This run uses the IHP SG13G2 PDK with a modified .lib file. The gates' delay, capacitance and power values were changed, so the results differ from those of the original IHP SG13G2. The other PDK files (.lef, .gds, wire RC) are unchanged.

File: config.mk
export PLATFORM = ihp-sg13g2
export DESIGN_NAME = writeback_buffer
export DESIGN_NICKNAME = d
export VERILOG_FILES = /design/src/rtl/wb_pkg.sv /design/src/rtl/wb_fifo.sv /design/src/rtl/writeback_buffer.sv
export SDC_FILE = /design/constraint.sdc
export NUM_CORES = 1
export LEC_CHECK = 0
export ABC_AREA = 1
export BUFFER_PORTS_ARGS = -buffer_cell sg13g2_buf_2
export CAP_MARGIN = 30
export CORE_MARGIN = 25
export CORE_UTILIZATION = 60
export DETAILED_ROUTE_END_ITERATION = 7
export GPL_ROUTABILITY_DRIVEN = 0
export LIB_FILES = /design/modified/sg13g2_stdcell_typ_1p20V_25C.lib
export PLACE_DENSITY = 0.82
export RECOVER_POWER = 100
export SKIP_CTS_REPAIR_TIMING = 1
export SYNTH_ARGS = -nofsm -noshare
export SYNTH_HDL_FRONTEND = slang
export SYNTH_SLANG_ARGS = --single-unit
File: constraint.sdc
create_clock -name clk -period 2.1 [get_ports clk]
set_input_delay 0.105 -clock clk [delete_from_list [all_inputs] [get_ports clk]]
set_output_delay 0.105 -clock clk [all_outputs]
set_load 0.005 [all_outputs]
File: src/rtl/wb_pkg.sv
// Shared defaults and constants for the write-back buffer slice.
package wb_pkg;

    localparam int DATA_W_DEF = 16;
    localparam int ADDR_W_DEF = 3;
    localparam int DEPTH_DEF  = 4;

    // Occupancy counter needs one extra bit so that "full" and "empty" are distinct.
    function automatic int cnt_width(input int depth);
        return $clog2(depth) + 1;
    endfunction

    localparam int CNT_W_DEF = cnt_width(DEPTH_DEF);
    localparam int ZERO_REG  = 0;

endpackage

File: src/rtl/wb_fifo.sv
// Generic DEPTH-entry FIFO with flush; exposes every slot so the parent can search it.
module wb_fifo #(
    parameter int W     = 19,
    parameter int DEPTH = 4
) (
    input  logic                           clk,
    input  logic                           reset,
    input  logic                           flush,
    input  logic                           push,
    input  logic                           pop,
    input  logic [W-1:0]                   wdata,
    output logic [$clog2(DEPTH):0]         count,
    output logic [$clog2(DEPTH)-1:0]       rd_ptr,
    output logic [W-1:0]                   head,
    output logic [DEPTH-1:0][W-1:0]        entries
);
    localparam int PTR_W = $clog2(DEPTH);
    localparam int CNT_W = PTR_W + 1;

    logic [DEPTH-1:0][W-1:0] r_mem;
    logic [PTR_W-1:0]        r_wr_ptr;
    logic [PTR_W-1:0]        r_rd_ptr;
    logic [CNT_W-1:0]        r_count;
    logic                    w_push;
    logic                    w_pop;

    // Flush wins over both sides; pop on empty and push on full are dropped here too.
    assign w_push = push && !flush && (r_count != CNT_W'(DEPTH));
    assign w_pop  = pop  && !flush && (r_count != '0);

    always_ff @(posedge clk or negedge reset) begin
        if (!reset) begin
            r_wr_ptr <= '0;
            r_rd_ptr <= '0;
            r_count  <= '0;
        end else if (flush) begin
            r_wr_ptr <= '0;
            r_rd_ptr <= '0;
            r_count  <= '0;
        end else begin
            if (w_push) r_wr_ptr <= r_wr_ptr + 1'b1;
            if (w_pop)  r_rd_ptr <= r_rd_ptr + 1'b1;
            r_count <= r_count + CNT_W'(w_push) - CNT_W'(w_pop);
        end
    end

    always_ff @(posedge clk) begin
        if (w_push) r_mem[r_wr_ptr] <= wdata;
    end

    assign count   = r_count;
    assign rd_ptr  = r_rd_ptr;
    assign head    = r_mem[r_rd_ptr];
    assign entries = r_mem;

endmodule

File: src/rtl/writeback_buffer.sv
// Write-back stage: result select, register-write queue toward the register file,
// and a youngest-match forwarding lookup over the queued writes.
module writeback_buffer
    import wb_pkg::*;
#(
    parameter int DATA_W = DATA_W_DEF,
    parameter int ADDR_W = ADDR_W_DEF,
    parameter int DEPTH  = DEPTH_DEF
) (
    input  logic                     clk,
    input  logic                     reset,
    input  logic                     flush,
    input  logic                     in_valid,
    output logic                     in_ready,
    input  logic [DATA_W-1:0]        in_ans_alu,
    input  logic [DATA_W-1:0]        in_ans_dm,
    input  logic                     in_mem_sel,
    input  logic [ADDR_W-1:0]        in_rd,
    input  logic                     in_we,
    output logic                     rf_we,
    output logic [ADDR_W-1:0]        rf_addr,
    output logic [DATA_W-1:0]        rf_wdata,
    input  logic                     rf_ready,
    input  logic [ADDR_W-1:0]        fwd_addr,
    output logic                     fwd_hit,
    output logic [DATA_W-1:0]        fwd_data,
    output logic [$clog2(DEPTH):0]   count
);
    localparam int PTR_W = $clog2(DEPTH);
    localparam int CNT_W = PTR_W + 1;
    localparam int ENT_W = ADDR_W + DATA_W;

    logic [CNT_W-1:0]            w_count;
    logic [PTR_W-1:0]            w_rd_ptr;
    logic [ENT_W-1:0]            w_head;
    logic [DEPTH-1:0][ENT_W-1:0] w_entries;
    logic [DATA_W-1:0]           w_result;
    logic                        w_nonempty;
    logic                        w_store;
    logic                        w_pop;
    logic [PTR_W-1:0]            w_idx;
    logic                        w_fwd_hit;
    logic [DATA_W-1:0]           w_fwd_data;

    assign in_ready   = (w_count != CNT_W'(DEPTH)) && !flush;
    assign w_nonempty = (w_count != '0);
    assign w_result   = in_mem_sel ? in_ans_dm : in_ans_alu;

    // Writes to the zero register or non-writing instructions complete the handshake only.
    assign w_store = in_valid && in_ready && in_we && (in_rd != ADDR_W'(ZERO_REG));
    assign w_pop   = w_nonempty && rf_ready;

    wb_fifo #(
        .W     (ENT_W),
        .DEPTH (DEPTH)
    ) u_fifo (
        .clk     (clk),
        .reset   (reset),
        .flush   (flush),
        .push    (w_store),
        .pop     (w_pop),
        .wdata   ({in_rd, w_result}),
        .count   (w_count),
        .rd_ptr  (w_rd_ptr),
        .head    (w_head),
        .entries (w_entries)
    );

    assign rf_we    = w_nonempty;
    assign rf_addr  = w_nonempty ? w_head[DATA_W +: ADDR_W] : '0;
    assign rf_wdata = w_nonempty ? w_head[DATA_W-1:0]       : '0;
    assign count    = w_count;

    // Walk from oldest to youngest so the last match seen is the youngest one.
    always_comb begin
        w_fwd_hit  = 1'b0;
        w_fwd_data = '0;
        w_idx      = '0;
        for (int a = 0; a < DEPTH; a++) begin
            w_idx = w_rd_ptr + PTR_W'(a);
            if ((CNT_W'(a) < w_count) &&
                (fwd_addr != ADDR_W'(ZERO_REG)) &&
                (w_entries[w_idx][DATA_W +: ADDR_W] == fwd_addr)) begin
                w_fwd_hit  = 1'b1;
                w_fwd_data = w_entries[w_idx][DATA_W-1:0];
            end
        end
    end

    assign fwd_hit  = w_fwd_hit;
    assign fwd_data = w_fwd_data;

endmodule

File: ihp-sg13g2_excerpts/config.mk
# Some lines of ihp-sg13g2/config.mk
# A value set with ?= is a default, which the design's own settings replace.
export DONT_USE_CELLS += \
sg13g2_lgcp_1 \
sg13g2_sighold \
sg13g2_slgcp_1 \
sg13g2_dfrbp_2
export MIN_ROUTING_LAYER    ?= Metal2
export MAX_ROUTING_LAYER    ?= Metal5
File: ihp-sg13g2_excerpts/tech.lef
# Some lines of ihp-sg13g2/lef/sg13g2_tech.lef
LAYER Metal1
  TYPE ROUTING ;
  DIRECTION HORIZONTAL ;
  PITCH 0.42 ;
  WIDTH 0.16 ;
END Metal1
LAYER Metal2
  TYPE ROUTING ;
  DIRECTION VERTICAL ;
  PITCH 0.48 ;
  WIDTH 0.20 ;
END Metal2
LAYER Metal3
  TYPE ROUTING ;
  DIRECTION HORIZONTAL ;
  PITCH 0.42 ;
  WIDTH 0.20 ;
END Metal3
LAYER Metal4
  TYPE ROUTING ;
  DIRECTION VERTICAL ;
  PITCH 0.48 ;
  WIDTH 0.20 ;
END Metal4
LAYER Metal5
  TYPE ROUTING ;
  DIRECTION HORIZONTAL ;
  PITCH 0.42 ;
  WIDTH 0.20 ;
END Metal5
# Some lines of ihp-sg13g2/lef/sg13g2_stdcell.lef
SITE CoreSite
  CLASS CORE ;
  SIZE 0.48 BY 3.78 ;
END CoreSite
File: ihp-sg13g2_excerpts/setRC.tcl
# Some lines of ihp-sg13g2/setRC.tcl
# kohm/um and pF/um, for estimates until the routed wires are extracted.
set_layer_rc -layer Metal2 -resistance 2.53519E-03 -capacitance 1.69121E-04
set_layer_rc -layer Metal3 -resistance 1.54329E-03 -capacitance 1.82832E-04
set_layer_rc -layer Metal4 -resistance 6.31424E-04 -capacitance 1.66454E-04
set_layer_rc -layer Metal5 -resistance 6.84051E-04 -capacitance 8.57431E-05
set_wire_rc -signal -resistance 2.07259E-03 -capacitance 1.73072E-04
set_wire_rc -clock -resistance 2.48603E-03 -capacitance 1.44812E-04
File: ihp-sg13g2_excerpts/modified/cells.lib
/* modified .lib (not the original values) */
/* Excerpt of the modified library that the flow read. It holds, for a selection of cell families,
   the type with the most total area after synthesis (run 1). It also covers part of the worst setup
   path after layout (run 1). Delay tables are given for some arcs of that path, cut to the rows and
   columns near its slews and loads. Where several tables fit an arc's edges, the slowest sets its
   delay; tables that set no delay on this path are left out. Further tables are examples, with
   their first few index points only. Other cells, attributes and tables are omitted. */
/* /design/modified/sg13g2_stdcell_typ_1p20V_25C.lib (modified) */
library (sg13g2_stdcell_typ_1p20V_25C) {
  delay_model : table_lookup;
  capacitive_load_unit (1,pf);
  leakage_power_unit : "1pW";
  time_unit : "1ns";
  voltage_unit : "1V";
  input_threshold_pct_fall : 50;
  input_threshold_pct_rise : 50;
  nom_voltage : 1.2;
  output_threshold_pct_fall : 50;
  output_threshold_pct_rise : 50;
  slew_lower_threshold_pct_fall : 20;
  slew_lower_threshold_pct_rise : 20;
  slew_upper_threshold_pct_fall : 80;
  slew_upper_threshold_pct_rise : 80;
  power_lut_template (POWER_7x7ds1) {
    variable_1 : input_transition_time;
    variable_2 : total_output_net_capacitance;
  }
  lu_table_template (TIMING_DELAY_7x7ds1) {
    variable_1 : input_net_transition;
    variable_2 : total_output_net_capacitance;
  }
  power_lut_template (passive_POWER_7x1ds1) {
    variable_1 : input_transition_time;
  }
  cell (sg13g2_a21oi_1) {
    area : 9.072;
    cell_leakage_power : 69.831;
    pin (Y) {
      direction : "output";
      function : "!((A1*A2)+B1)";
      timing () {
        related_pin : "A1";
        timing_sense : negative_unate;
        timing_type : combinational;
        cell_rise (TIMING_DELAY_7x7ds1) {
          index_1 ("0.0186, 0.0966");
          index_2 ("0.001, 0.0234");
          values ( \
            "0.0290843, 0.110796", \
            "0.0450416, 0.13092" \
          );
        }
      }
    }
    pin (A1) {
      direction : "input";
      capacitance : 0.00277281;
      rise_capacitance : 0.00274705;
      fall_capacitance : 0.00279857;
    }
    pin (A2) {
      direction : "input";
      capacitance : 0.00280553;
      rise_capacitance : 0.00284815;
      fall_capacitance : 0.00276291;
    }
    pin (B1) {
      direction : "input";
      capacitance : 0.00264803;
      rise_capacitance : 0.0027129;
      fall_capacitance : 0.00258317;
    }
  }
  cell (sg13g2_and3_1) {
    area : 12.7008;
    cell_leakage_power : 85.064;
    pin (X) {
      direction : "output";
      function : "(A*B*C)";
      timing () {
        related_pin : "A";
        timing_sense : positive_unate;
        timing_type : combinational;
        cell_rise (TIMING_DELAY_7x7ds1) {
          index_1 ("0.0186, 0.0966, 0.174");
          index_2 ("0.001, 0.0234");
          values ( \
            "0.0809104, 0.148957", \
            "0.10953, 0.178036", \
            "0.130364, 0.200252" \
          );
        }
      }
    }
    pin (A) {
      direction : "input";
      capacitance : 0.00251036;
      rise_capacitance : 0.00250331;
      fall_capacitance : 0.0025174;
    }
    pin (B) {
      direction : "input";
      capacitance : 0.00248927;
      rise_capacitance : 0.00253096;
      fall_capacitance : 0.00244757;
    }
    pin (C) {
      direction : "input";
      capacitance : 0.00249726;
      rise_capacitance : 0.00255084;
      fall_capacitance : 0.00244367;
    }
  }
  cell (sg13g2_buf_1) {
    area : 7.2576;
    pin (X) {
      direction : "output";
      function : "A";
      timing () {
        related_pin : "A";
        timing_sense : positive_unate;
        timing_type : combinational;
        cell_rise (TIMING_DELAY_7x7ds1) {
          index_1 ("0.0186, 0.0966, 0.174, 0.3294");
          index_2 ("0.001, 0.0234, 0.039");
          values ( \
            "0.0288265, 0.0668827, 0.0921568", \
            "0.0481251, 0.0865522, 0.111867", \
            "0.060197, 0.0990518, 0.124319", \
            "0.0770866, 0.117568, 0.142788" \
          );
        }
      }
    }
    pin (A) {
      direction : "input";
      capacitance : 0.00192388;
      rise_capacitance : 0.00194882;
      fall_capacitance : 0.00189894;
    }
  }
  cell (sg13g2_buf_8) {
    area : 23.5872;
    cell_leakage_power : 374.053;
    pin (X) {
      direction : "output";
      function : "A";
    }
    pin (A) {
      direction : "input";
      capacitance : 0.00728091;
      rise_capacitance : 0.00740252;
      fall_capacitance : 0.00715931;
    }
  }
  cell (sg13g2_dfrbpq_1) {
    area : 48.9888;
    cell_leakage_power : 224.627;
    pin (Q) {
      direction : "output";
      function : "IQ";
      timing () {
        related_pin : "CLK";
        timing_sense : non_unate;
        timing_type : rising_edge;
        cell_fall (TIMING_DELAY_7x7ds1) {
          index_1 ("0.0186, 0.0966");
          index_2 ("0.0234, 0.039");
          values ( \
            "0.223756, 0.260792", \
            "0.264133, 0.301315" \
          );
        }
      }
    }
    pin (CLK) {
      direction : "input";
      capacitance : 0.00232653;
      rise_capacitance : 0.00249425;
      fall_capacitance : 0.00213085;
      internal_power () {
        rise_power (passive_POWER_7x1ds1) {
          index_1 ("0.0186, 0.0966");
          values ( \
            "0.00972118, 0.00938124" \
          );
        }
      }
    }
    pin (D) {
      direction : "input";
      capacitance : 0.00119248;
      rise_capacitance : 0.00118401;
      fall_capacitance : 0.00120096;
    }
    pin (RESET_B) {
      direction : "input";
      capacitance : 0.00427279;
      rise_capacitance : 0.00428114;
      fall_capacitance : 0.00426584;
    }
    ff (IQ,IQN) {
      clear : "RESET_B'";
      clocked_on : "CLK";
      next_state : "D";
    }
  }
  cell (sg13g2_inv_1) {
    area : 5.4432;
    cell_leakage_power : 51.6626;
    pin (Y) {
      direction : "output";
      function : "!(A)";
      timing () {
        related_pin : "A";
        timing_sense : negative_unate;
        timing_type : combinational;
        cell_rise (TIMING_DELAY_7x7ds1) {
          index_1 ("0.0186, 0.0966, 0.174");
          index_2 ("0.039, 0.0648");
          values ( \
            "0.0986655, 0.153627", \
            "0.132703, 0.187842", \
            "0.162652, 0.220184" \
          );
        }
      }
    }
    pin (A) {
      direction : "input";
      capacitance : 0.00278143;
      rise_capacitance : 0.00283162;
      fall_capacitance : 0.00273124;
    }
  }
  cell (sg13g2_mux2_1) {
    area : 18.144;
    cell_leakage_power : 115.779;
    pin (X) {
      direction : "output";
      function : "(!S*A0)+(S*A1)";
      timing () {
        related_pin : "A0";
        timing_sense : positive_unate;
        timing_type : combinational;
        cell_rise (TIMING_DELAY_7x7ds1) {
          index_1 ("0.0186, 0.0966");
          index_2 ("0.001, 0.0234");
          values ( \
            "0.0692086, 0.131073", \
            "0.100319, 0.162475" \
          );
        }
      }
    }
    pin (A0) {
      direction : "input";
      capacitance : 0.00286397;
      rise_capacitance : 0.0029077;
      fall_capacitance : 0.00282022;
    }
    pin (A1) {
      direction : "input";
      capacitance : 0.00297115;
      rise_capacitance : 0.00301471;
      fall_capacitance : 0.00292759;
    }
    pin (S) {
      direction : "input";
      capacitance : 0.00520182;
      rise_capacitance : 0.00524949;
      fall_capacitance : 0.00515415;
    }
  }
  cell (sg13g2_nand2_1) {
    area : 7.2576;
    cell_leakage_power : 34.1232;
    pin (Y) {
      direction : "output";
      function : "!(A*B)";
      timing () {
        related_pin : "A";
        timing_sense : negative_unate;
        timing_type : combinational;
        cell_fall (TIMING_DELAY_7x7ds1) {
          index_1 ("0.0186, 0.0966");
          index_2 ("0.001, 0.0234");
          values ( \
            "0.0165821, 0.0682781", \
            "0.0291122, 0.0910795" \
          );
        }
      }
      internal_power () {
        related_pin : "B";
        rise_power (POWER_7x7ds1) {
          index_1 ("0.0186, 0.0966");
          index_2 ("0.001, 0.0234");
          values ( \
            "0.0015537, 0.00167122", \
            "0.00143219, 0.00156279" \
          );
        }
      }
    }
    pin (A) {
      direction : "input";
      capacitance : 0.00305909;
      rise_capacitance : 0.0031033;
      fall_capacitance : 0.00301487;
    }
    pin (B) {
      direction : "input";
      capacitance : 0.00315681;
      rise_capacitance : 0.00328179;
      fall_capacitance : 0.00303181;
    }
  }
  cell (sg13g2_nor2_1) {
    area : 7.2576;
    cell_leakage_power : 34.8279;
    pin (Y) {
      direction : "output";
      function : "!(A+B)";
      timing () {
        related_pin : "B";
        timing_sense : negative_unate;
        timing_type : combinational;
        cell_rise (TIMING_DELAY_7x7ds1) {
          index_1 ("0.0186, 0.0966");
          index_2 ("0.0234, 0.039");
          values ( \
            "0.0990516, 0.152206", \
            "0.119881, 0.173095" \
          );
        }
      }
    }
    pin (A) {
      direction : "input";
      capacitance : 0.00252376;
      rise_capacitance : 0.00250011;
      fall_capacitance : 0.00254742;
    }
    pin (B) {
      direction : "input";
      capacitance : 0.00242282;
      rise_capacitance : 0.002484;
      fall_capacitance : 0.00236163;
    }
  }
  cell (sg13g2_o21ai_1) {
    area : 9.072;
    cell_leakage_power : 106.378;
    pin (Y) {
      direction : "output";
      function : "!((A1+A2)*B1)";
      timing () {
        related_pin : "A1";
        timing_sense : negative_unate;
        timing_type : combinational;
        cell_rise (TIMING_DELAY_7x7ds1) {
          index_1 ("0.0186, 0.0966, 0.174");
          index_2 ("0.001, 0.0234");
          values ( \
            "0.0461206, 0.154303", \
            "0.0657903, 0.176662", \
            "0.07858, 0.195798" \
          );
        }
      }
      internal_power () {
        related_pin : "B1";
        rise_power (POWER_7x7ds1) {
          index_1 ("0.0186, 0.0966, 0.174");
          index_2 ("0.001, 0.0234");
          values ( \
            "0.00131187, 0.00170969", \
            "0.00119306, 0.00152686", \
            "0.00130792, 0.0014148" \
          );
        }
      }
    }
    pin (A1) {
      direction : "input";
      capacitance : 0.00273096;
      rise_capacitance : 0.00280599;
      fall_capacitance : 0.00265593;
    }
    pin (A2) {
      direction : "input";
      capacitance : 0.00270589;
      rise_capacitance : 0.00285731;
      fall_capacitance : 0.00255446;
    }
    pin (B1) {
      direction : "input";
      capacitance : 0.0025998;
      rise_capacitance : 0.00267269;
      fall_capacitance : 0.00252691;
    }
  }
  cell (sg13g2_or2_1) {
    area : 9.072;
    cell_leakage_power : 64.3412;
    pin (X) {
      direction : "output";
      function : "(A+B)";
      timing () {
        related_pin : "A";
        timing_sense : positive_unate;
        timing_type : combinational;
        cell_rise (TIMING_DELAY_7x7ds1) {
          index_1 ("0.0186, 0.0966");
          index_2 ("0.001, 0.0234");
          values ( \
            "0.0383294, 0.0831919", \
            "0.0636007, 0.108819" \
          );
        }
      }
    }
    pin (A) {
      direction : "input";
      capacitance : 0.0025675;
      rise_capacitance : 0.00255767;
      fall_capacitance : 0.00257732;
    }
    pin (B) {
      direction : "input";
      capacitance : 0.002389;
      rise_capacitance : 0.00244292;
      fall_capacitance : 0.00233508;
    }
  }
  cell (sg13g2_tiehi) {
    area : 7.2576;
    cell_leakage_power : 31.9364;
    pin (L_HI) {
      direction : "output";
      function : "1";
    }
  }
  cell (sg13g2_xnor2_1) {
    area : 14.5152;
    cell_leakage_power : 89.5928;
    pin (Y) {
      direction : "output";
      function : "!(A^B)";
      timing () {
        related_pin : "B";
        timing_sense : positive_unate;
        timing_type : combinational;
        when : "A";
        cell_rise (TIMING_DELAY_7x7ds1) {
          index_1 ("0.0186, 0.0966, 0.174");
          index_2 ("0.001, 0.0234, 0.039");
          values ( \
            "0.0401624, 0.0795886, 0.104845", \
            "0.0591953, 0.0995106, 0.125002", \
            "0.0717906, 0.112633, 0.138247" \
          );
        }
      }
    }
    pin (A) {
      direction : "input";
      capacitance : 0.00685858;
      rise_capacitance : 0.00689908;
      fall_capacitance : 0.00681809;
    }
    pin (B) {
      direction : "input";
      capacitance : 0.00620774;
      rise_capacitance : 0.00623372;
      fall_capacitance : 0.00618175;
    }
  }
}
(results with the modified .lib)
**Yosys cells after proc, flatten, opt, wreduce, memory -nomap -nowiden**

Index checks and enable logic that the tools add are counted.

- $add $sub $neg: 6
- Magnitude comparators: 10
- Eq/ne operators: 5
- Mux-type cells: 27
- Reduce and logical (&&, ||, !) cells: 24

Operators by type and width:

| cell | count |
|---|---|
| 19-bit binary-select mux with 2-bit select | 4 |
| 16-bit 2-to-1 mux | 6 |
| 19-bit 2-to-1 mux | 5 |
| 76-bit bitwise mux | 1 |
| 19-bit demux with 2-bit select | 1 |
| 1-bit logical AND | 18 |
| 2-bit by 3-bit < comparator with 1-bit output, second input constant | 5 |
| 3-bit == test | 4 |
| 3-bit nonzero test | 3 |
| 2-bit 2-to-1 mux | 4 |
| 1-bit by 3-bit < comparator with 1-bit output, first input constant | 2 |
| 2-bit by 3-bit < comparator with 1-bit output, first input constant | 2 |
| 3-bit 2-to-1 mux | 2 |
| 2-bit by 1-bit adder with 2-bit output, second input constant | 2 |
| 2-bit adder, second input constant | 2 |
| 1-bit 2-to-1 mux | 4 |
| 2-bit nonzero test | 2 |
| 3-bit by 1-bit adder with 3-bit output | 1 |
| 3-bit inequality test, second input constant | 1 |
| 3-bit by 1-bit subtractor with 3-bit output | 1 |
| 2-bit by 1-bit greater-or-equal comparator with 1-bit output, second input constant | 1 |
| 1-bit logical NOT | 1 |

- Register bits after elaboration: 83
- Input port bits: 45
- Logic and storage cells: 79

**Longest topological paths before layout**

Gate-level depths: netlist (run 1).

- Depth in word-level cells: 10
- Gate-level depth with buffers: 18
- Depth with buffers taken out: 14

**By module**

A second synthesis (run 1) with hierarchy kept.

- Cells, all modules: 1120
- Area, all modules: 13665.3 µm²

By module, submodules not included:

| module | times used | cells each | area each (µm²) | seq. area each (µm²) |
|---|---|---|---|---|
| wb_fifo | 1 | 433 | 6999.2 | 4066.1 |
| writeback_buffer | 1 | 687 | 6666.1 | 0.0 |

**Worst setup path before layout (run 1)**

Ideal clock, no wire load.

- Path kind: reg2out
- From: register u_fifo.r_rd_ptr[0], in the netlist u_fifo.rd_ptr[0]
- To: output fwd_data[12]
- Data arrival time: 0.682 ns
- Slack: 1.313 ns
- Stages on the path, launching flop included: 15
- Path buffers: 4
- Cell sequence: dfrbpq_1 > buf_16 > inv_16 > nand2_2 > nand2_2 > buf_8 > nand2_2 > a21oi_1 > nand3b_1 > nor2_2 > buf_8 > buf_8 > nor2_1 > nor2b_2 > nor2b_2

- Cells in the longest elaborated chain, start to end: 8

RTL lines:

| element | line | text |
|---|---|---|
| from (decl) | wb_fifo.sv:22 | `logic [PTR_W-1:0] r_rd_ptr;` |
| from (signal assigned) | wb_fifo.sv:42 | `if (w_pop) r_rd_ptr <= r_rd_ptr + 1'b1;` |
| 2-bit by 1-bit adder with 2-bit output or 19-bit binary-select mux with 2-bit select (tied branches) | writeback_buffer.sv:80, writeback_buffer.sv:83, writeback_buffer.sv:85 |  |
| 19-bit binary-select mux with 2-bit select or 19-bit 2-to-1 mux (tied branches) | writeback_buffer.sv:83, writeback_buffer.sv:85 |  |
| 19-bit 2-to-1 mux (implied by the code) or 3-bit == test (tied branches) | writeback_buffer.sv:85, writeback_buffer.sv:83 |  |
| 3-bit == test or 1-bit logical AND (tied branches) | writeback_buffer.sv:83, writeback_buffer.sv:82 |  |
| 1-bit logical AND or 16-bit 2-to-1 mux (tied branches) | writeback_buffer.sv:82, writeback_buffer.sv:81 |  |
| 16-bit 2-to-1 mux (2 in series) | writeback_buffer.sv:81 | `if ((CNT_W'(a) < w_count) &&` |
| 16-bit 2-to-1 mux * | writeback_buffer.sv:81 |  |
| to (decl) | writeback_buffer.sv:26 | `output logic [DATA_W-1:0] fwd_data,` |

Every way passes the cells marked *; elsewhere a longest branch is shown, timed or not. The select of a mux whose other input is x is not followed.

**Worst setup path in the final report (run 1)**

- From: register u_fifo.r_rd_ptr[0], in the netlist u_fifo.rd_ptr[0]
- To: output fwd_data[8]

Same word-level chain as after synthesis.

**The excerpt's cells in the synthesized netlist (run 1)**

Instances and area:

| library cell | count | area of all instances (µm²) |
|---|---|---|
| dfrbpq_1 | 83 | 4066.1 |
| nand2_1 | 189 | 1371.7 |
| o21ai_1 | 103 | 934.4 |
| nor2_1 | 124 | 899.9 |
| mux2_1 | 48 | 870.9 |
| a21oi_1 | 61 | 553.4 |
| buf_8 | 21 | 495.3 |
| inv_1 | 44 | 239.5 |
| buf_1 | 8 | 58.1 |
| xnor2_1 | 4 | 58.1 |
| and3_1 | 1 | 12.7 |
| or2_1 | 1 | 9.1 |
| tiehi | 1 | 7.3 |
| types not in the excerpt (20) | 254 | 2919.3 |
| all cells | 942 | 12495.7 |

**Slew, load and delay along the final worst setup path (run 1)**

With extracted wires. A load is pins plus wire; the timer also models wire resistance, so a delay can differ from the table's value at that load.

- Path kind: reg2out
- Clock arrival at the launching flip-flop: 0.1432 ns

Arc by arc:

| library cell | timing arc | edges | wire delay to the input (ns) | input slew (ns) | output load (pF) | cell delay (ns) |
|---|---|---|---|---|---|---|
| dfrbpq_1 | CLK to Q | rise to fall | 0.0000 | 0.0134 | 0.0264 | 0.2279 |
| buf_1 | A to X | fall to fall | 0.0003 | 0.0927 | 0.0238 | 0.0818 |
| inv_1 | A to Y | fall to rise | 0.0001 | 0.0465 | 0.0470 | 0.1275 |
| buf_1 | A to X | rise to rise | 0.0005 | 0.1498 | 0.0382 | 0.1188 |
| nand2_1 | A to Y | rise to fall | 0.0003 | 0.0935 | 0.0039 | 0.0365 |
| nand2_1 | A to Y | fall to rise | 0.0000 | 0.0258 | 0.0154 | 0.0368 |
| nand2_1 | B to Y | rise to fall | 0.0002 | 0.0405 | 0.0038 | 0.0298 |
| nand2_1 | A to Y | fall to rise | 0.0000 | 0.0214 | 0.0098 | 0.0268 |
| xnor2_1 | B to Y | rise to rise | 0.0001 | 0.0285 | 0.0036 | 0.0471 |
| nand2_1 | B to Y | rise to fall | 0.0000 | 0.0361 | 0.0032 | 0.0275 |
| nor2_1 | B to Y | fall to rise | 0.0000 | 0.0196 | 0.0301 | 0.1218 |
| buf_1 | A to X | rise to rise | 0.0006 | 0.1522 | 0.0255 | 0.0988 |
| buf_1 | A to X | rise to rise | 0.0002 | 0.0641 | 0.0305 | 0.0896 |
| buf_1 | A to X | rise to rise | 0.0004 | 0.0754 | 0.0354 | 0.1004 |
| nor2_1 | A to Y | rise to fall | 0.0004 | 0.0868 | 0.0060 | 0.0376 |
| nor2b_2 | B_N to Y | fall to fall | 0.0001 | 0.0242 | 0.0050 | 0.0460 |
| nor2b_2 | A to Y | fall to rise | 0.0000 | 0.0151 | 0.0026 | 0.0204 |
| buf_1 | A to X | rise to rise | 0.0000 | 0.0176 | 0.0087 | 0.0417 |

- Data arrival time: 1.4633 ns
- Data required time: 1.9950 ns
- Slack: 0.5317 ns

(results with the modified .lib)
==> results.ini, run 1 <==
[global_route]
grt_first_pass_wirelength_um=40800
grt_max_degree=17
track_usage=0.0948
antenna_found_initial=0
overflow=0
grt_pass1_vias=6523

[yosys]
post-synth-top-area-cell=dfrbpq_1
synth_top_area_frac=0.325
syn_area_um2=12500
synth-seq-area-share=0.325
synth-seq-cells=83
synth.area.top_cells=dfrbpq_1 (33%), nand2_1 (11%), o21ai_1 (7.5%), nor2_1 (7.2%), mux2_1 (7.0%)
yosys_warnings=1
syn_avg_cell_area_um2=13.3
netlist_instances=942
ys_types=33

[clocking]
cts_num_sinks=83
clock-root-buffer=buf_8
cts_tree=built
clk_latency_ps=150
path_clk_slew_ps=20
htree_levels=4
clk_path_buf_depth=2
cts_inserted_buffers=17

[timing]
hold_viol=0
fanout_violations=1
fin_crit_ps=1570
fin_tns_setup_ps=0
maxSlewHeadroom=0.878
layout_setup_ws_ps=532
report.final.setup_viol=0
fin_skew_ps=4.36
fmax_mhz=638
tightest_slew_ps=305
slew_viol_final=0
rsz0062_at_grt=false
period_share=0.747

[job]
maxCapViolCount=0

[layout]
synthToLayoutAreaGrowth_pct=12.3
drive_above_1_share=0.147
layout_commonest_cell=nand2_1
nets=1185
diodes=0
layout_common_cells=nand2_1 (195), nor2_1 (128), buf_1 (125)

[floorplan]
nWellTaps=0
die-area_um2=37800
placementRows=37
die_x_um=194
coreArea_um2=20100
num_io_pins=86
fp.dieH_um=194
initial_core_util=0.623

[outcome]
status=finished with violations
violations=fanout limit

[drt]
vias=6351
first_pass_iters=4
wl_um=26100
antenna_left=0
drt_iter0_drc=306
avgRoutedWirePerCell_um=22.7
vias_per_cell=5.52
drc_errors=0

[worst_setup_path]
worst_ep_required_time_ps=2000
crit_chain=buf_1 > inv_1 > buf_1 > nand2_1 > nand2_1 > nand2_1 > nand2_1 > xnor2_1 > nand2_1 > nor2_1 > buf_1 > buf_1 > buf_1 > nor2_1 > nor2b_2 > nor2b_2 > buf_1
end_kind=primary output
worstSetupPathType=reg2out
critPathLaunchType=flop
r2r-start=u_fifo.count[2]$_DFF_PN0_
cp_common_cell=buf_1
startpoint=u_fifo.rd_ptr[0]$_DFFE_PN0P_
crit_arrival_ps=1460
cp_slowest_cell=dfrbpq_1
cp_max_fo=8
cp_slowest_stage_delay_ps=230

[placed_design]
port_buffers=85
dpl.hpwl_um=20500
dp_worst_setup_slack_ps=752

[worst_hold_path]
hold_start=flush
worstHoldPathType=in2reg

[pwr]
p_leak_nw=246
switching_share=0.386
switchingPower_mw=2.71
power_frac_comb=0.415
ir_drop_v=0.0112
p_seq_frac=0.387
p_per_area_nw_per_um2=500
p_int_mw=4.31
power_frac_clock=0.198

[flip-flops by register name, summed over array words and instances (netlist names)]
name	count
u_fifo.r_wr_ptr	2
u_fifo.count	3
u_fifo.rd_ptr	2
u_fifo.entries	76
[layer usage]
metal	track usage	share of wire	wire length [µm]
Metal2	0.204	0.46	12000
Metal3	0.177	0.52	13600
Metal4	0.000239	0.019	506
Metal5	0	0.0018	47
[stage by stage]
| stage | utilization | power, mW | hold WS (ps) | area, µm² | cells |
|---|---|---|---|---|---|
| finish | 0.699 | 7.02 | 84.2 | 14000 | 1151 |
| global route | 0.699 | 7.51 | 85.6 | 14000 | 1151 |
| CTS | 0.706 | 7.08 | 70.1 | 14200 | 1151 |
| detailed placement | 0.663 | 5.62 | 235 | 13300 | 1121 |
| global placement | 0.663 | 5.52 | 237 | 13300 | 1121 |
| floorplan | - | 4.93 | 202 | 13000 | 1017 |
[power groups by stage]
stage | clock [mW] | sequential [mW] | combinational (mW)
global placement | 0 | 2.70 | 2.82
global route | 1.46 | 2.75 | 3.31
floorplan | 0 | 2.62 | 2.32
CTS | 1.40 | 2.72 | 2.96
finish | 1.39 | 2.72 | 2.91
detailed placement | 0 | 2.71 | 2.91
[critical path: cells and delay by family, from the launching register on]
kind	cells	cell delay, ps
buffers and inverters	7	660
AND/OR/NAND/NOR	9	400
flip-flops	1	230
XOR/XNOR	1	50
[kinds of logic after synthesis]
logic type	count (synthesis)	share of synthesized area
AND/OR/NAND/NOR	516	0.357
AO/OA/AOI/OAI	167	0.122
buffers and inverters	122	0.119
flip-flops	83	0.325
multiplexers	48	0.0697
XOR/XNOR	5	0.00581
other	1	0.000581
[area by class of cell]
class                           instances  area, µm²
Timing Repair Buffer                  175       1360
Inverter                               51        296
Clock buffer                           30        867
Fill cell                             988       6040
Multi-Input combinational cell        736       6890
Sequential cell                        83       4070
Tie cell                               76        552
[worst paths after layout]
| path | cells past startpoint | slack [ps] | endpoint |
|---|---|---|---|
| max | 17 | 530 | fwd_data[8] |
| min reg2reg | 2 | 280 | u_fifo.entries[37]$_DFFE_PP_ |
| min in group asynchronous | 1 | 240 | u_fifo.r_wr_ptr[0]$_DFFE_PN0P_ |
| max reg2reg | 13 | 750 | u_fifo.entries[9]$_DFFE_PP_ |
| min | 2 | 80 | u_fifo.count[2]$_DFF_PN0_ |
| max in group asynchronous | 1 | 1840 | u_fifo.rd_ptr[0]$_DFFE_PN0P_ |
[Yosys cell counts (all sizes together)]
cell type / count
nand3b: 2
xor2: 1
nand3: 57
tiehi: 1
mux2: 48
xnor2: 4
nor3: 39
nor2b: 37
dfrbpq: 83
inv: 51
a21oi: 62
nand2: 219
nor2: 142
buf: 71
or2: 1
a22oi: 1
and3: 1
a21o: 1
nand2b: 18
o21ai: 103
Power figures use the tool's default switching activity.
==> run 2: changes to the inputs <==
- clock period: 2.1 -> 1.6 ns (I/O delays scaled with it)
(results with the modified .lib)
==> run 2 against run 1 <==
Net effect:
- the flow still finishes with violations (fanout limit)
- final area up 0.23%
- first-iteration DRC count increased by 36%
- largest power group unchanged
- clock power rose by 31%
- combinational power increased by 33%
- sequential share of layout area down 0.067 points
- sequential power up 32%
- non-clock buffer count rose by 2
- clock skew grew 1.6 ps
- wire length rose by 2.9%
==> results.ini, run 2 (synthesized netlist as in run 1, its figures left out) <==
[timing]
report.final.setup_viol=0  ; unchanged
fmax_mhz=679
fin_crit_ps=1470
hold_viol=0  ; unchanged
hold-worst-slack_ps=58.5  ; -25.7 ps
layout_setup_ws_ps=127  ; -405 ps
fanout_violations=1  ; unchanged
tightest_slew_ps=324  ; +18.9 ps
rsz0062_at_grt=false
period_share=0.921
fin_tns_setup_ps=0  ; unchanged
maxSlewHeadroom=0.871  ; -0.00755
fin_skew_ps=6.01  ; +1.65 ps
slew_viol_final=0  ; unchanged

[global_route]
overflow=0  ; unchanged
grt_first_pass_wirelength_um=41000  ; +0.51%
track_usage=0.0959  ; +0.00116
grt_pass1_vias=6543  ; +0.31%
grt_max_degree=17  ; unchanged
antenna_found_initial=0  ; unchanged

[worst_setup_path]
r2r-end=u_fifo.entries[11]$_DFFE_PP_
worstSetupPathType=reg2out
crit_arrival_ps=1390  ; -70 ps
end_kind=primary output
startpoint=u_fifo.rd_ptr[0]$_DFFE_PN0P_
cp_max_fo=8  ; unchanged
rrSetupSlack_ps=310  ; -440 ps
worst_ep_required_time_ps=1520  ; -480 ps
critPathLaunchType=flop
r2r-start=u_fifo.count[2]$_DFF_PN0_
worst-r2r-cell-count=12  ; -1

[drt]
wl_metal4_um=708  ; +40%
antenna_left=0  ; unchanged
vias_per_cell=5.56  ; +0.68%
drc_errors=0  ; unchanged
wl_um=26900  ; +2.9%
drt_iter0_drc=417  ; +36%
wl_metal2_um=12600  ; +4.9%
first_pass_iters=5  ; +1
wl_metal3_um=13600  ; -0.10%
avgRoutedWirePerCell_um=23.3  ; +2.7%
vias=6405  ; +0.85%

[pwr]
switchingPower_mw=3.59  ; +33%
p_int_mw=5.67  ; +32%
p_per_area_nw_per_um2=659  ; +32%
ir_drop_v=0.0133  ; +19%
power_frac_comb=0.417  ; +0.002
power_frac_clock=0.197  ; about the same
switching_share=0.388  ; +0.00165
p_leak_nw=240  ; -2.1%
p_seq_frac=0.386  ; about the same

[floorplan]
coreArea_um2=20100  ; unchanged
placementRows=37  ; unchanged
initial_core_util=0.623  ; unchanged
die_x_um=194  ; unchanged
nWellTaps=0  ; unchanged
die-area_um2=37800  ; unchanged
num_io_pins=86  ; unchanged
fp.dieH_um=194  ; unchanged

[worst_hold_path]
hold_start=flush
hold_depth=2  ; unchanged
worstHoldPathType=in2reg
hold-path-endpoint=u_fifo.count[2]$_DFF_PN0_

[clocking]
clock-root-buffer=buf_8
clk_latency_ps=150  ; about the same
path_clk_slew_ps=10  ; about the same
cts_inserted_buffers=17  ; unchanged
cts_tree=built
htree_levels=4  ; unchanged
clk_path_buf_depth=2  ; unchanged
cts_num_sinks=83  ; unchanged

[layout]
nets=1187  ; +0.17%
diodes=0  ; unchanged
fin_cells=1153  ; +0.17%
layout_commonest_cell=nand2_1
n_fill_cell=1024  ; +3.6%
synthToLayoutAreaGrowth_pct=12.5
layout_common_cells=nand2_1 (195), nor2_1 (128), buf_1 (122)
largest_register_ffs=76  ; unchanged
drive_above_1_share=0.147  ; +0.000613

[placed_design]
dp_cells=1123  ; +0.18%
port_buffers=85  ; unchanged
dpl.hpwl_um=20700  ; +0.96%
dp_worst_setup_slack_ps=304  ; -448 ps

[outcome]
status=finished with violations
violations=fanout limit

[job]
maxCapViolCount=0  ; unchanged

==> run 2: cell count changes in the layout (fill, tap and decap cells not counted), sizes merged <==
cell and delta:
buf +2
==> run 2: power by group through the flow <==
stage	Sequential [mW]	Clock [mW]	Combinational [mW]
5_1_grt	3.62	1.91	4.37
3_5_place_dp	3.56	0	3.81
4_1_cts	3.57	1.83	3.91
6_report	3.58	1.82	3.86
3_3_place_gp	3.54	0	3.71
2_1_floorplan	3.44	0	3.04
==> run 2: per-stage QoR <==
step / cell area (µm²) / utilization / total power, mW
4_1_cts: 14200 / 0.707 / 9.31
2_1_floorplan: 13000 / - / 6.48
5_1_grt: 14100 / 0.701 / 9.90
6_report: 14100 / 0.701 / 9.26
3_3_place_gp: 13300 / 0.663 / 7.24
3_5_place_dp: 13300 / 0.663 / 7.37
==> run 2: per-layer routing <==
layer   part of all wire  global-route usage
Metal2              0.47               0.212
Metal3              0.51               0.174
Metal4             0.026            0.000598
Metal5           0.00093                   0
==> run 2: how the worst max path moves through the flow <==
stage / slack (ps) / cells after the start / endpoint
6_report: 130 / 17 / fwd_data[11]
3_3_place_gp: 380 / 16 / fwd_data[8]
4_1_cts: 140 / 16 / fwd_data[8]
3_5_place_dp: 300 / 16 / fwd_data[8]
5_1_grt: 20 / 16 / fwd_data[8]
2_1_floorplan: 820 / 8 / u_fifo.entries[67]$_DFFE_PP_
==> run 2: final cells by class <==
class,count,area (µm²),share of cell area
tie,76,552,0.0392
timing repair buffer,177,1380,0.0985
clock buffer,30,867,0.0617
sequential,83,4070,0.289
inverter,51,323,0.0230
multi-input combinational,736,6870,0.489
==> run 2: worst max-delay path: stages (launching register included) <==
cell and delay, ps:
dfrbpq_1 380, inv_16 50, buf_1 110, nand2_2 20, nand2_1 90, buf_1 100
nand2_1 30, nand2_1 40, nor2b_2 30, nor2_2 20, nor2_1 80, buf_1 110
nand3_1 50, nand2_1 20, nor2_2 10, nor2b_1 40, nor2b_2 20, buf_2 40
